<file path="config.mk">
export PLATFORM = asap7
export DESIGN_NAME = axi4_lite_lstm_sequencer
export DESIGN_NICKNAME = d
export VERILOG_FILES = /design/src/rtl/lstm_regs_pkg.sv /design/src/rtl/axi4_lite_single_master.sv /design/src/rtl/axi4_lite_lstm_sequencer.sv
export SDC_FILE = /design/constraint.sdc
export NUM_CORES = 1
export LEC_CHECK = 0
export ABC_AREA = 1
export BUFFER_PORTS_ARGS = -buffer_cell BUFx2_ASAP7_75t_R
export CAP_MARGIN = 20
export CELL_PAD_IN_SITES_DETAIL_PLACEMENT = 0
export CELL_PAD_IN_SITES_GLOBAL_PLACEMENT = 1
export CORE_UTILIZATION = 43
export CORNER = TC
export DETAILED_ROUTE_END_ITERATION = 12
export PLACE_DENSITY_LB_ADDON = 0.12
export SYNTH_ARGS = -nofsm -noshare
export SYNTH_HDL_FRONTEND = slang
export SYNTH_HIERARCHICAL = 1
export SYNTH_MINIMUM_KEEP_SIZE = 0
export SYNTH_SLANG_ARGS = --single-unit
export TNS_END_PERCENT = 50
</file>
<file path="constraint.sdc">
# times in ps, capacitances in fF
create_clock -name clk -period 440 [get_ports clk]
set_clock_uncertainty 5 [all_clocks]
set_input_delay 0 -clock clk [delete_from_list [all_inputs] [get_ports clk]]
set_output_delay 0 -clock clk [all_outputs]
set_load 2 [all_outputs]
</file>
<file path="src/rtl/lstm_regs_pkg.sv">
// Register map, sequencer states and response codes shared by the LSTM AXI4-Lite sequencer.
package lstm_regs_pkg;

  localparam logic [31:0] REG_INPUT  = 32'h00;
  localparam logic [31:0] REG_CTRL   = 32'h04;
  localparam logic [31:0] REG_STATUS = 32'h08;
  localparam logic [31:0] REG_OUTPUT = 32'h0C;

  localparam int unsigned CTRL_START  = 0;
  localparam int unsigned STATUS_DONE = 0;

  localparam logic [1:0] OKAY = 2'b00;

  typedef enum logic [2:0] {
    StIdle,
    StWrX,
    StWrGo,
    StPoll,
    StRdH,
    StOut
  } seq_state_e;

endpackage

</file>
<file path="src/rtl/axi4_lite_single_master.sv">
// Issues one AXI4-Lite write or read per req_i pulse; done_o pulses when the B or R beat lands.
module axi4_lite_single_master
  import lstm_regs_pkg::*;
(
  input  logic        clk_i,
  input  logic        rst_i,
  input  logic        req_i,
  input  logic        we_i,
  input  logic [31:0] addr_i,
  input  logic [31:0] wdata_i,
  output logic        done_o,
  output logic        resp_err_o,
  output logic [31:0] rdata_o,
  output logic [31:0] awaddr_o,
  output logic        awvalid_o,
  input  logic        awready_i,
  output logic [31:0] wdata_o,
  output logic        wvalid_o,
  input  logic        wready_i,
  input  logic [1:0]  bresp_i,
  input  logic        bvalid_i,
  output logic        bready_o,
  output logic [31:0] araddr_o,
  output logic        arvalid_o,
  input  logic        arready_i,
  input  logic [31:0] rdata_i,
  input  logic [1:0]  rresp_i,
  input  logic        rvalid_i,
  output logic        rready_o
);

  logic        aw_valid_q, aw_valid_d;
  logic        w_valid_q, w_valid_d;
  logic        b_ready_q, b_ready_d;
  logic        ar_valid_q, ar_valid_d;
  logic        r_ready_q, r_ready_d;
  logic [31:0] awaddr_q, awaddr_d;
  logic [31:0] wdata_q, wdata_d;
  logic [31:0] araddr_q, araddr_d;
  logic        b_fire, r_fire;

  always_comb begin
    aw_valid_d = aw_valid_q;
    w_valid_d  = w_valid_q;
    b_ready_d  = b_ready_q;
    ar_valid_d = ar_valid_q;
    r_ready_d  = r_ready_q;
    awaddr_d   = awaddr_q;
    wdata_d    = wdata_q;
    araddr_d   = araddr_q;

    if (aw_valid_q && awready_i) aw_valid_d = 1'b0;
    if (w_valid_q && wready_i)   w_valid_d  = 1'b0;
    // The response phase opens only once the last of AW/W has been taken.
    if ((aw_valid_q || w_valid_q) && !aw_valid_d && !w_valid_d) b_ready_d = 1'b1;

    b_fire = b_ready_q && bvalid_i;
    if (b_fire) b_ready_d = 1'b0;

    if (ar_valid_q && arready_i) begin
      ar_valid_d = 1'b0;
      r_ready_d  = 1'b1;
    end

    r_fire = r_ready_q && rvalid_i;
    if (r_fire) r_ready_d = 1'b0;

    if (req_i) begin
      if (we_i) begin
        aw_valid_d = 1'b1;
        w_valid_d  = 1'b1;
        awaddr_d   = addr_i;
        wdata_d    = wdata_i;
      end else begin
        ar_valid_d = 1'b1;
        araddr_d   = addr_i;
      end
    end

    done_o     = b_fire || r_fire;
    resp_err_o = (b_fire && (bresp_i != OKAY)) || (r_fire && (rresp_i != OKAY));
    rdata_o    = rdata_i;
  end

  always_ff @(posedge clk_i or posedge rst_i) begin
    if (rst_i) begin
      aw_valid_q <= 1'b0;
      w_valid_q  <= 1'b0;
      b_ready_q  <= 1'b0;
      ar_valid_q <= 1'b0;
      r_ready_q  <= 1'b0;
      awaddr_q   <= '0;
      wdata_q    <= '0;
      araddr_q   <= '0;
    end else begin
      aw_valid_q <= aw_valid_d;
      w_valid_q  <= w_valid_d;
      b_ready_q  <= b_ready_d;
      ar_valid_q <= ar_valid_d;
      r_ready_q  <= r_ready_d;
      awaddr_q   <= awaddr_d;
      wdata_q    <= wdata_d;
      araddr_q   <= araddr_d;
    end
  end

  assign awaddr_o  = awaddr_q;
  assign awvalid_o = aw_valid_q;
  assign wdata_o   = wdata_q;
  assign wvalid_o  = w_valid_q;
  assign bready_o  = b_ready_q;
  assign araddr_o  = araddr_q;
  assign arvalid_o = ar_valid_q;
  assign rready_o  = r_ready_q;

endmodule

</file>
<file path="src/rtl/axi4_lite_lstm_sequencer.sv">
// Streams each sample through the LSTM slave: write x, start, poll done, read h, emit h.
module axi4_lite_lstm_sequencer
  import lstm_regs_pkg::*;
#(
  parameter int unsigned WIDTH      = 32,
  parameter int unsigned POLL_LIMIT = 1024,
  parameter logic [31:0] BASE_ADDR  = 32'h0
) (
  input  logic             clk,
  input  logic             rst,
  input  logic [WIDTH-1:0] s_data,
  input  logic             s_valid,
  output logic             s_ready,
  output logic [WIDTH-1:0] m_data,
  output logic             m_valid,
  input  logic             m_ready,
  output logic             err,
  output logic             busy,
  output logic [31:0]      awaddr,
  output logic [2:0]       awprot,
  output logic             awvalid,
  input  logic             awready,
  output logic [31:0]      wdata,
  output logic [3:0]       wstrb,
  output logic             wvalid,
  input  logic             wready,
  input  logic [1:0]       bresp,
  input  logic             bvalid,
  output logic             bready,
  output logic [31:0]      araddr,
  output logic [2:0]       arprot,
  output logic             arvalid,
  input  logic             arready,
  input  logic [31:0]      rdata,
  input  logic [1:0]       rresp,
  input  logic             rvalid,
  output logic             rready
);

  localparam int unsigned CntW   = $clog2(POLL_LIMIT + 1);
  localparam logic [31:0] CtrlGo = 32'(1) << CTRL_START;

  seq_state_e       state_q, state_d;
  logic [CntW-1:0]  poll_cnt_q, poll_cnt_d;
  logic [CntW-1:0]  poll_cnt_inc;
  logic             err_q, err_d;
  logic             s_ready_q, s_ready_d;
  logic             m_valid_q, m_valid_d;
  logic [WIDTH-1:0] m_data_q, m_data_d;
  logic [31:0]      x_ext;

  logic             bus_req, bus_we, bus_done, bus_err;
  logic [31:0]      bus_addr, bus_wdata, bus_rdata;

  always_comb begin
    x_ext            = '0;
    x_ext[WIDTH-1:0] = s_data;
  end

  // Each bus request is raised on the transition edge so the master's valids
  // come up in the first cycle of the new state.
  always_comb begin
    state_d      = state_q;
    poll_cnt_d   = poll_cnt_q;
    poll_cnt_inc = poll_cnt_q + CntW'(1);
    err_d        = err_q;
    m_valid_d    = m_valid_q;
    m_data_d     = m_data_q;
    bus_req      = 1'b0;
    bus_we       = 1'b0;
    bus_addr     = '0;
    bus_wdata    = '0;

    unique case (state_q)
      StIdle: begin
        if (s_valid && s_ready_q) begin
          bus_req   = 1'b1;
          bus_we    = 1'b1;
          bus_addr  = BASE_ADDR + REG_INPUT;
          bus_wdata = x_ext;
          state_d   = StWrX;
        end
      end
      StWrX: begin
        if (bus_done) begin
          if (bus_err) begin
            err_d   = 1'b1;
            state_d = StIdle;
          end else begin
            bus_req   = 1'b1;
            bus_we    = 1'b1;
            bus_addr  = BASE_ADDR + REG_CTRL;
            bus_wdata = CtrlGo;
            state_d   = StWrGo;
          end
        end
      end
      StWrGo: begin
        if (bus_done) begin
          if (bus_err) begin
            err_d   = 1'b1;
            state_d = StIdle;
          end else begin
            poll_cnt_d = '0;
            bus_req    = 1'b1;
            bus_addr   = BASE_ADDR + REG_STATUS;
            state_d    = StPoll;
          end
        end
      end
      StPoll: begin
        if (bus_done) begin
          poll_cnt_d = poll_cnt_inc;
          if (bus_err) begin
            err_d   = 1'b1;
            state_d = StIdle;
          end else if (bus_rdata[STATUS_DONE]) begin
            bus_req  = 1'b1;
            bus_addr = BASE_ADDR + REG_OUTPUT;
            state_d  = StRdH;
          end else if (poll_cnt_inc < CntW'(POLL_LIMIT)) begin
            bus_req  = 1'b1;
            bus_addr = BASE_ADDR + REG_STATUS;
          end else begin
            err_d   = 1'b1;
            state_d = StIdle;
          end
        end
      end
      StRdH: begin
        if (bus_done) begin
          if (bus_err) begin
            err_d   = 1'b1;
            state_d = StIdle;
          end else begin
            m_data_d  = bus_rdata[WIDTH-1:0];
            m_valid_d = 1'b1;
            state_d   = StOut;
          end
        end
      end
      StOut: begin
        if (m_ready) begin
          m_valid_d = 1'b0;
          state_d   = StIdle;
        end
      end
      default: state_d = StIdle;
    endcase

    // s_ready trails entry into IDLE by a cycle, which gives the gap after OUT.
    s_ready_d = (state_q == StIdle) && !(s_valid && s_ready_q);
  end

  always_ff @(posedge clk or posedge rst) begin
    if (rst) begin
      state_q    <= StIdle;
      poll_cnt_q <= '0;
      err_q      <= 1'b0;
      s_ready_q  <= 1'b0;
      m_valid_q  <= 1'b0;
      m_data_q   <= '0;
    end else begin
      state_q    <= state_d;
      poll_cnt_q <= poll_cnt_d;
      err_q      <= err_d;
      s_ready_q  <= s_ready_d;
      m_valid_q  <= m_valid_d;
      m_data_q   <= m_data_d;
    end
  end

  axi4_lite_single_master u_axi_master (
    .clk_i      (clk),
    .rst_i      (rst),
    .req_i      (bus_req),
    .we_i       (bus_we),
    .addr_i     (bus_addr),
    .wdata_i    (bus_wdata),
    .done_o     (bus_done),
    .resp_err_o (bus_err),
    .rdata_o    (bus_rdata),
    .awaddr_o   (awaddr),
    .awvalid_o  (awvalid),
    .awready_i  (awready),
    .wdata_o    (wdata),
    .wvalid_o   (wvalid),
    .wready_i   (wready),
    .bresp_i    (bresp),
    .bvalid_i   (bvalid),
    .bready_o   (bready),
    .araddr_o   (araddr),
    .arvalid_o  (arvalid),
    .arready_i  (arready),
    .rdata_i    (rdata),
    .rresp_i    (rresp),
    .rvalid_i   (rvalid),
    .rready_o   (rready)
  );

  assign awprot  = 3'b000;
  assign arprot  = 3'b000;
  assign wstrb   = 4'hF;
  assign s_ready = s_ready_q;
  assign m_valid = m_valid_q;
  assign m_data  = m_data_q;
  assign err     = err_q;
  assign busy    = (state_q != StIdle);

endmodule

</file>
==> metrics.yaml, run 1 <==
status: "finished clean"
die-area_um2: 318
setup_tns_ps: 0
cts_tree: "done"
start_util_pct: 43.7
synth_seq_cells: 150
placed_cell_area_um2: 131
arrival_ps: 494
synthToLayoutAreaGrowth_pct: 47.1
nFillCells: 1342
fin_area_um2: 159
drive_gt1_share_pct: 42.3
synth_area_um2: 108
gp_congestion: 0.535
seqCellArea_um2: 56.9
clk_pin_slew_worst_paths_ps: 17
required_ps: 511
rows: 58
hold_slack_ps: 1.08
startpoint: "u_axi_master/bready_o"
grt_max_degree: 66
p_total_mw: 2.16
synthCells: 788
diodes: 0
die_h_um: 17.8
slew_headroom_pct: 21.4
synth_cell_types: 30
first_pass_iters: 4
numClockSinks: 150
track_usage_pct: 8.79
finalCritPeriodShare_pct: 96.0
synth_comb_area_leader: "simple AND/OR/NAND/NOR gates"
nets: 1561
grt.overflow.total: 0
period_minus_slack_ps: 423
cts_max_level: 4
r2r_start: "u_axi_master/bready_o"
finalHoldViolations: 0
place_inst: 1271
wl_per_cell_um: 1.47
yosysTopAreaCellShare_pct: 52.7
cts_root_buffer: "BUFx4"
synth-compound-area-share_pct: 14.1
first_iter_violations: 174
setup-violations-final: 0
timing.fmax_mhz: 2370
r2r_slack_ps: 17
path_class: "reg2reg"
start_kind: "flop"
rsz0062_at_grt: "no"
yosys.area_share.simple_pct: 19.6
clk_latency_ps: 85
fin_cells: 1612
routed_wirelength_um: 2360
seq_area_frac_synth_pct: 52.7
synthAdderAreaFrac_pct: 0
cts-buffers-inserted: 17
maxCapViolCount: 0
num_vias: 8556
yosys-top-cells-area: "DFFASRHQNx1 53%, NOR2x1 12%, AO21x1 11%"
critPathMaxFanout: 38
syn_avg_cell_area_um2: 0.137
min_path_type: "in2reg"
max-clock-path-buffers: 2
yosysTopAreaCell: "DFFASRHQNx1"
tightest_slew_ps: 251
cellLeakagePower_nw: 116
hpwl_um: 1530
synth.yosys.warnings: 33
final_cell_mix: "525 x BUFx2, 158 x INVx1, 154 x TIEHIx1"
drc_errors: 0
critPathCaptureType: "flop"
via_per_inst: 5.31
drtAntennaViolNets: 0
dieWidth_um: 17.8
yosys.area_share.xor_xnor_pct: 0
powerDensity_nw_per_um2: 13600
fp.coreArea_um2: 247
drv_slew: 0
multi_input_area_um2: 36.4
grt_pass1_vias: 7986
io_pins: 224
min_from: "rdata[22]"
numPortBuffers: 213
final_common_cell: "BUFx2"
grt_pass1_wl_um: 3700
ir_drop_mv: 4.95
cells in the mapped netlist, drive strengths merged:
master,number
BUF,73
INV,169
TIELO,1
AO21,139
AOI22,2
TIEHI,2
NOR2,149
OAI22,1
AOI211,2
NOR3,2
OAI21,7
AND2,39
AOI21,5
OR2,1
AO22,2
OA21,6
OR3,3
DFFASRHQN,150
NAND2,20
AND3,13
NAND3,2
final cells by class:
class,count,share of cell area (%)
sequential,150,35.8
timing repair buffer,533,24.9
multi-input combinational,393,22.9
tie,220,6.07
inverter,169,4.78
clock buffer,23,2.71
tap,116,2.13
clock inverter,8,0.607
logic make-up after synthesis:
logic type	count (synthesis)
buffers and inverters	242
AND/OR/NAND/NOR	229
AO/OA/AOI/OAI	164
flip-flops	150
other	3
path summary, 6_finish.rpt:
path,cells past startpoint,end
worst min-delay path,6,m_data[22]
max in group asynchronous,7,u_axi_master/araddr_o[27]
worst min register to register,1,m_valid
min in group asynchronous,7,u_axi_master/awaddr_o[6]
worst max-delay path,15,u_axi_master/wdata_o[1]
worst max register to register,15,u_axi_master/wdata_o[1]
critical path, cell delays in order, from the launching register on:
cell and delay [ps]:
DFFASRHQNx1 64, INVx1 16, AND2x2 23, INVx1 13, NAND2x1 25, INVx2 19, NOR2x1 21, AND3x2 37
INVx3 16, NAND2x2 18, OR2x6 24, AND2x4 29, BUFx12f 28, NOR2x1 17, AO21x1 23, BUFx2 18
routing by layer:
metal	part of all wire [%]	global-route usage, %	wire length (um)	up-vias
M1	-	-	-	3492
M2	37	18.9	866	4474
M3	49	17.6	1170	440
M4	8.6	3.35	204	150
M5	5.2	3.50	123	0
M6	0	0	0	0
M7	0	0	0	-
repair_timing:
item / in CTS / in global routing
setup buffers: 0 / 0
hold buffers: 262 / 48
endpoints found under the setup margin: 0 / 49
resized for setup: 0 / 7
endpoints found under the hold margin: 180 / 33
power by group:
part           switching (mW)  internal, mW  leakage, nW
combinational           0.502         0.513         82.4
clock                   0.163         0.209         7.24
sequential              0.137         0.641         26.1
total                   0.801          1.36          116
stage by stage:
stage / utilization, % / setup WS [ps]
after global routing: 64.2 / 0.125
after global placement: 52.9 / 23.4
after CTS: 62.7 / 6.28
after detailed placement: 52.9 / 18.4
after floorplan: - / 38.5
final: 64.2 / 17.4
registers in the layout, indices dropped and copies added, names as in the netlist, 3 cells and up:
register               count
m_data                    32
u_axi_master/araddr_o     32
u_axi_master/wdata_o      32
poll_cnt_q                11
u_axi_master/awaddr_o     32
state_q                    3
(Power assumes the default switching activity.)
==> run 2, diff against run 1 <==
--- a/config.mk
+++ b/config.mk
@@ -14,6 +14,7 @@
 export CORNER = TC
 export DETAILED_ROUTE_END_ITERATION = 12
 export PLACE_DENSITY_LB_ADDON = 0.12
+export REMOVE_ABC_BUFFERS = 1
 export SYNTH_ARGS = -nofsm -noshare
 export SYNTH_HDL_FRONTEND = slang
 export SYNTH_HIERARCHICAL = 1
==> metrics.yaml, run 2 (synthesis gave the netlist of run 1 again) <==
status: "finished clean"  # unchanged
gp_congestion: 0.537  # was 0.535
clk_pin_slew_worst_paths_ps: 17  # about the same
finalCritPeriodShare_pct: 95.1  # was 96.0%
start_util_pct: 43.7  # unchanged
m3WireLength_um: 1200  # was 1170 um
cts_max_level: 4  # unchanged
via_per_inst: 5.28  # was 5.31
placed_cell_area_um2: 131  # about the same
max-clock-path-buffers: 2  # unchanged
arrival_ps: 489  # was 494 ps
grt_pass1_wl_um: 3690  # was 3700 um
setup-violations-final: 0  # unchanged
max_stage_delay_ps: 65  # was 64 ps
path_class: "reg2reg"  # unchanged
die_h_um: 17.8  # unchanged
track_usage_pct: 8.75  # was 8.79%
routed_wirelength_um: 2380  # was 2360 um
io_pins: 224  # unchanged
crit_buf_inv: 6  # unchanged
critPathCaptureType: "flop"  # unchanged
hold_slack_ps: 2.57  # was 1.08 ps
required_ps: 511  # about the same
fp.coreArea_um2: 247  # unchanged
crit_family: "simple AND/OR/NAND/NOR gates"  # unchanged
min_path_type: "in2reg"  # unchanged
grt_pass1_vias: 8065  # was 7986
fin_area_um2: 160  # was 159 um^2
nets: 1574  # was 1561
cts-buffers-inserted: 17  # unchanged
final_cell_mix: "538 x BUFx2, 159 x INVx1, 154 x TIEHIx1"  # was 525 x BUFx2, 158 x INVx1, 154 x TIEHIx1
ir_drop_mv: 6.05  # was 4.95 mV
cts_tree: "done"  # unchanged
drtAntennaViolNets: 0  # unchanged
timing.fmax_mhz: 2390  # was 2370 MHz
finalHoldViolations: 0  # unchanged
cellLeakagePower_nw: 117  # was 116 nW
m2Wirelength_um: 880  # was 866 um
multi_input_area_um2: 36.4  # about the same
seqCellArea_um2: 56.9  # unchanged
tightest_slew_ps: 221  # was 251 ps
rsz0062_at_grt: "no"  # unchanged
dieWidth_um: 17.8  # unchanged
start_kind: "flop"  # unchanged
first_pass_iters: 4  # unchanged
die-area_um2: 318  # unchanged
diodes: 0  # unchanged
grt.overflow.total: 0  # unchanged
setup_tns_ps: 0  # unchanged
nFillCells: 1374  # was 1342
drive_gt1_share_pct: 42.7  # was 42.3%
setup_ws_ps: 21.8  # was 17.4 ps
cts_setup_buffers: 0  # unchanged
crit_slowest_cell: "DFFASRHQNx1"  # unchanged
clk_latency_ps: 84  # was 85 ps
period_minus_slack_ps: 418  # was 423 ps
p_total_mw: 2.15  # was 2.16 mW
wl_per_cell_um: 1.47  # about the same
rows: 58  # unchanged
pre_cts_slack_ps: 3.09  # was 18.4 ps
hpwl_um: 1530  # about the same
maxCapViolCount: 0  # unchanged
drc_errors: 0  # unchanged
final_common_cell: "BUFx2"  # unchanged
synthToLayoutAreaGrowth_pct: 48.3  # was 47.1%
numPortBuffers: 213  # unchanged
powerDensity_nw_per_um2: 13500  # was 13600 nW/um^2
critPathMaxFanout: 65  # was 38
wl_m4_um: 191  # was 204 um
grt_max_degree: 66  # unchanged
first_iter_violations: 187  # was 174
numClockSinks: 150  # unchanged
drv_slew: 0  # unchanged
cts_root_buffer: "BUFx4"  # unchanged
slew_headroom_pct: 30.9  # was 21.4%
num_vias: 8588  # was 8556
worstPathCellList: "INVx1 > AND2x2 > INVx1 > NAND2x1 > INVx2 > NOR2x1 > AND3x2 > INVx3 > NAND2x2 > OR2x6 > INVx2 > NOR2x2 > BUFx16f > NOR2x1 > AO21x1"  # was INVx1 > AND2x2 > INVx1 > NAND2x1 > INVx2 > NOR2x1 > AND3x2 > INVx3 > NAND2x2 > OR2x6 > AND2x4 > BUFx12f > NOR2x1 > AO21x1 > BUFx2
==> run 2: cell types whose count changed in the layout (fill, tap and decap cells not counted), sizes merged <==
cell,before,now
BUF,556,565
CKINVDC,1,2
INV,176,179
==> run 2: worst reg2reg max path, delay by kind of cell, from the launching register on <==
kind            cells  stage delay (ps)
flops               1               65
buf+inv             6              108
compound gates      1               25
simple gates        8              210
==> run 2: worst paths after layout <==
| path | cells after the start | start | end | slack (ps) |
|---|---|---|---|---|
| min | 7 | awready | u_axi_master/awvalid_o | 3 |
| max reg2reg | 15 | u_axi_master/bready_o | u_axi_master/araddr_o[18] | 22 |
| max | 15 | u_axi_master/bready_o | u_axi_master/araddr_o[18] | 22 |
| min in group asynchronous | 7 | rst | u_axi_master/awaddr_o[19] | 19 |
| max in group asynchronous | 7 | rst | u_axi_master/wdata_o[1] | 321 |
| min reg2reg | 1 | m_valid | m_valid | 54 |
==> run 2: repair_timing <==
item / 4_1_cts / 5_1_grt
setup endpoints to repair: 11 / 89
resized for setup: 2 / 10
endpoints found under the hold margin: 175 / 51
hold buffers: 262 / 62
cloned: 0 / 0
pin swaps: 0 / 0
==> run 2: final cells by class <==
cell class,instances,area share (%)
tie,220,6.02
sequential,150,35.6
clock buffer,19,2.28
inverter,169,4.73
clock inverter,12,0.985
timing repair buffer,546,25.6
tap,116,2.12
multi-input combinational,393,22.8
==> run 2: power by group <==
group / switching, mW / total, mW / internal [mW]
sequential: 0.137 / 0.778 / 0.641
clock: 0.171 / 0.357 / 0.185
combinational: 0.502 / 1.02 / 0.516
total: 0.810 / 2.15 / 1.34
==> run 2: through the flow <==
stage | std cells | util (%)
2_1_floorplan | 932 | -
3_3_place_gp | 1270 | 52.9
3_5_place_dp | 1270 | 52.9
4_1_cts | 1563 | 62.8
5_1_grt | 1625 | 64.8
6_report | 1625 | 64.8
==> run 2: layer usage <==
| layer | part of all wire [%] | track usage (%) | vias up |
|---|---|---|---|
| M4 | 8.0 | 3.25 | 138 |
| M7 | 0 | 0 | - |
| M5 | 4.8 | 3.42 | 0 |
| M3 | 50 | 17.7 | 452 |
| M6 | 0 | 0 | 0 |
| M1 | - | - | 3518 |
| M2 | 37 | 18.8 | 4480 |
==> run 3, diff against run 2 <==
==> constraint.sdc (replaced) <==
# times in ps, capacitances in fF
create_clock -name clk -period 480 [get_ports clk]
set_clock_uncertainty 5 [all_clocks]
set_input_delay 24 -clock clk [delete_from_list [all_inputs] [get_ports clk]]
set_output_delay 24 -clock clk [all_outputs]
set_load 2 [all_outputs]
==> metrics.yaml, run 3 (synthesis gave the netlist of run 1 again) <==
drv_slew: 0  # unchanged
slew_headroom_pct: 28.6  # was 30.9%
synthToLayoutAreaGrowth_pct: 38.6  # was 48.3%
p_int_mw: 1.20  # was 1.34 mW
first_iter_violations: 129  # was 187
cts_tree: "done"  # unchanged
wl_per_cell_um: 1.48  # was 1.47 um
drtAntennaViolNets: 0  # unchanged
p_comb_share_pct: 46.1  # was 47.3%
hold_slack_ps: -2.33  # was 2.57 ps
drive_gt1_share_pct: 37.0  # was 42.7%
p_sw_share_pct: 37.8  # was 37.6%
seq_power_share_pct: 37.0  # was 36.1%
dieWidth_um: 17.8  # unchanged
clk_latency_ps: 84  # about the same
routed_wirelength_um: 2200  # was 2380 um
max-clock-path-buffers: 2  # unchanged
via_per_inst: 5.38  # was 5.28
cellLeakagePower_nw: 105  # was 117 nW
num_vias: 8007  # was 8588
final_cell_mix: "401 x BUFx2, 159 x INVx1, 154 x TIEHIx1"  # was 538 x BUFx2, 159 x INVx1, 154 x TIEHIx1
status: "finished, violations left"  # was finished clean
period_minus_slack_ps: 452  # was 418 ps
violations: "negative hold slack"
critPathMaxFanout: 27  # was 65
wl_m4_um: 185  # was 191 um
nFillCells: 1439  # was 1374
timing.fmax_mhz: 2210  # was 2390 MHz
cts-buffers-inserted: 17  # unchanged
clk_pin_slew_worst_paths_ps: 16  # was 17 ps
grt.overflow.total: 0  # unchanged
powerDensity_nw_per_um2: 12900  # was 13500 nW/um^2
maxCapViolCount: 0  # unchanged
reg2reg_depth: 14  # was 15
gp_congestion: 0.539  # was 0.537
numPortBuffers: 213  # unchanged
cts_max_level: 4  # unchanged
grt_max_degree: 70  # was 66
start_kind: "flop"  # unchanged
cts_resized: 0  # was 2
finalHoldViolations: 1  # was 0
die_h_um: 17.8  # unchanged
ir_drop_mv: 5.14  # was 6.05 mV
first_pass_iters: 4  # unchanged
numClockSinks: 150  # unchanged
critPathCaptureType: "flop"  # unchanged
tightest_slew_ps: 229  # was 221 ps
setup-violations-final: 0  # unchanged
cts_setup_buffers: 0  # unchanged
grt_pass1_wl_um: 3600  # was 3690 um
track_usage_pct: 8.57  # was 8.75%
fin_cells: 1488  # was 1625
nets: 1437  # was 1574
path_class: "reg2reg"  # unchanged
rows: 58  # unchanged
arrival_ps: 522  # was 489 ps
start_util_pct: 43.7  # unchanged
m3WireLength_um: 1060  # was 1200 um
p_sw_mw: 0.729  # was 0.810 mW
required_ps: 549  # was 511 ps
min_path_type: "in2async"  # was in2reg
power_frac_clock_pct: 17.0  # was 16.6%
place_inst: 1270  # unchanged
hpwl_um: 1540  # was 1530 um
grt_pass1_vias: 7741  # was 8065
io_pins: 224  # unchanged
rsz0062_at_grt: "no"  # unchanged
drc_errors: 0  # unchanged
m2Wirelength_um: 841  # was 880 um
finalCritPeriodShare_pct: 94.3  # was 95.1%
final_common_cell: "BUFx2"  # unchanged
die-area_um2: 318  # unchanged
cts_root_buffer: "BUFx4"  # unchanged
fp.coreArea_um2: 247  # unchanged
diodes: 0  # unchanged
==> run 3: changes by cell type in the layout (fill, tap and decap cells not counted), sizes merged <==
cell,previous run,this run
BUF,565,428
==> run 3: final cells by class <==
cell class	instances	area (um^2)	share of cell area, %
sequential	150	56.9	38.0
multi-input combinational	393	36.3	24.3
timing repair buffer	409	30.5	20.4
tie	220	9.62	6.44
inverter	169	7.55	5.05
clock buffer	19	3.65	2.44
tap	116	3.38	2.26
clock inverter	12	1.57	1.05
==> run 3: through the flow <==
step	cell area (um^2)	power [mW]	setup WS, ps	util, %	setup TNS, ps
final	149	1.93	27.5	60.5	0
after global routing	149	2.01	9.11	60.5	0
after CTS	149	1.94	35.4	60.4	0
after detailed placement	131	1.56	38.3	52.9	0
after global placement	131	1.56	47.8	52.9	0
after floorplan	110	1.31	-25.6	-	-543
==> run 3: power groups by stage <==
stage	clock network, mW	registers [mW]	logic [mW]
2_1_floorplan	0	0.706	0.606
3_3_place_gp	0	0.722	0.837
3_5_place_dp	0	0.721	0.843
4_1_cts	0.333	0.714	0.895
5_1_grt	0.344	0.724	0.940
6_report	0.327	0.713	0.888
==> run 3: worst paths after layout <==
check | from | endpoint | slack (ps)
min in group clk | rdata[25] | m_data[25] | 4
min reg2reg | m_valid | m_valid | 54
max in group asynchronous | rst | u_axi_master/araddr_o[0] | 340
min | rst | u_axi_master/wdata_o[11] | -2
max | u_axi_master/bready_o | u_axi_master/wdata_o[10] | 28
max reg2reg | u_axi_master/bready_o | u_axi_master/wdata_o[10] | 28
==> run 3: what timing repair did <==
action / in CTS / in global routing
setup endpoints to repair: 0 / 0
endpoints found under the hold margin: 191 / 4
hold buffers: 183 / 4
==> run 3: worst max-delay path: stages, from the launching register on <==
cell	delay, ps
DFFASRHQNx1	65
INVx1	18
AND2x2	24
INVx1	13
NAND2x1	24
INVx2	20
NOR2x1	21
AND3x1	41
INVx2	26
NAND2x2	22
OR2x6	25
AND2x4	37
BUFx6f	44
NOR2x1	17
AO21x1	23
==> run 3: metal layers <==
layer  part of all wire, %  track usage (%)
M7                       0                0
M6                       0                0
M5                     5.2             3.25
M4                     8.4             3.30
M3                      48             17.1
M2                      38             18.7
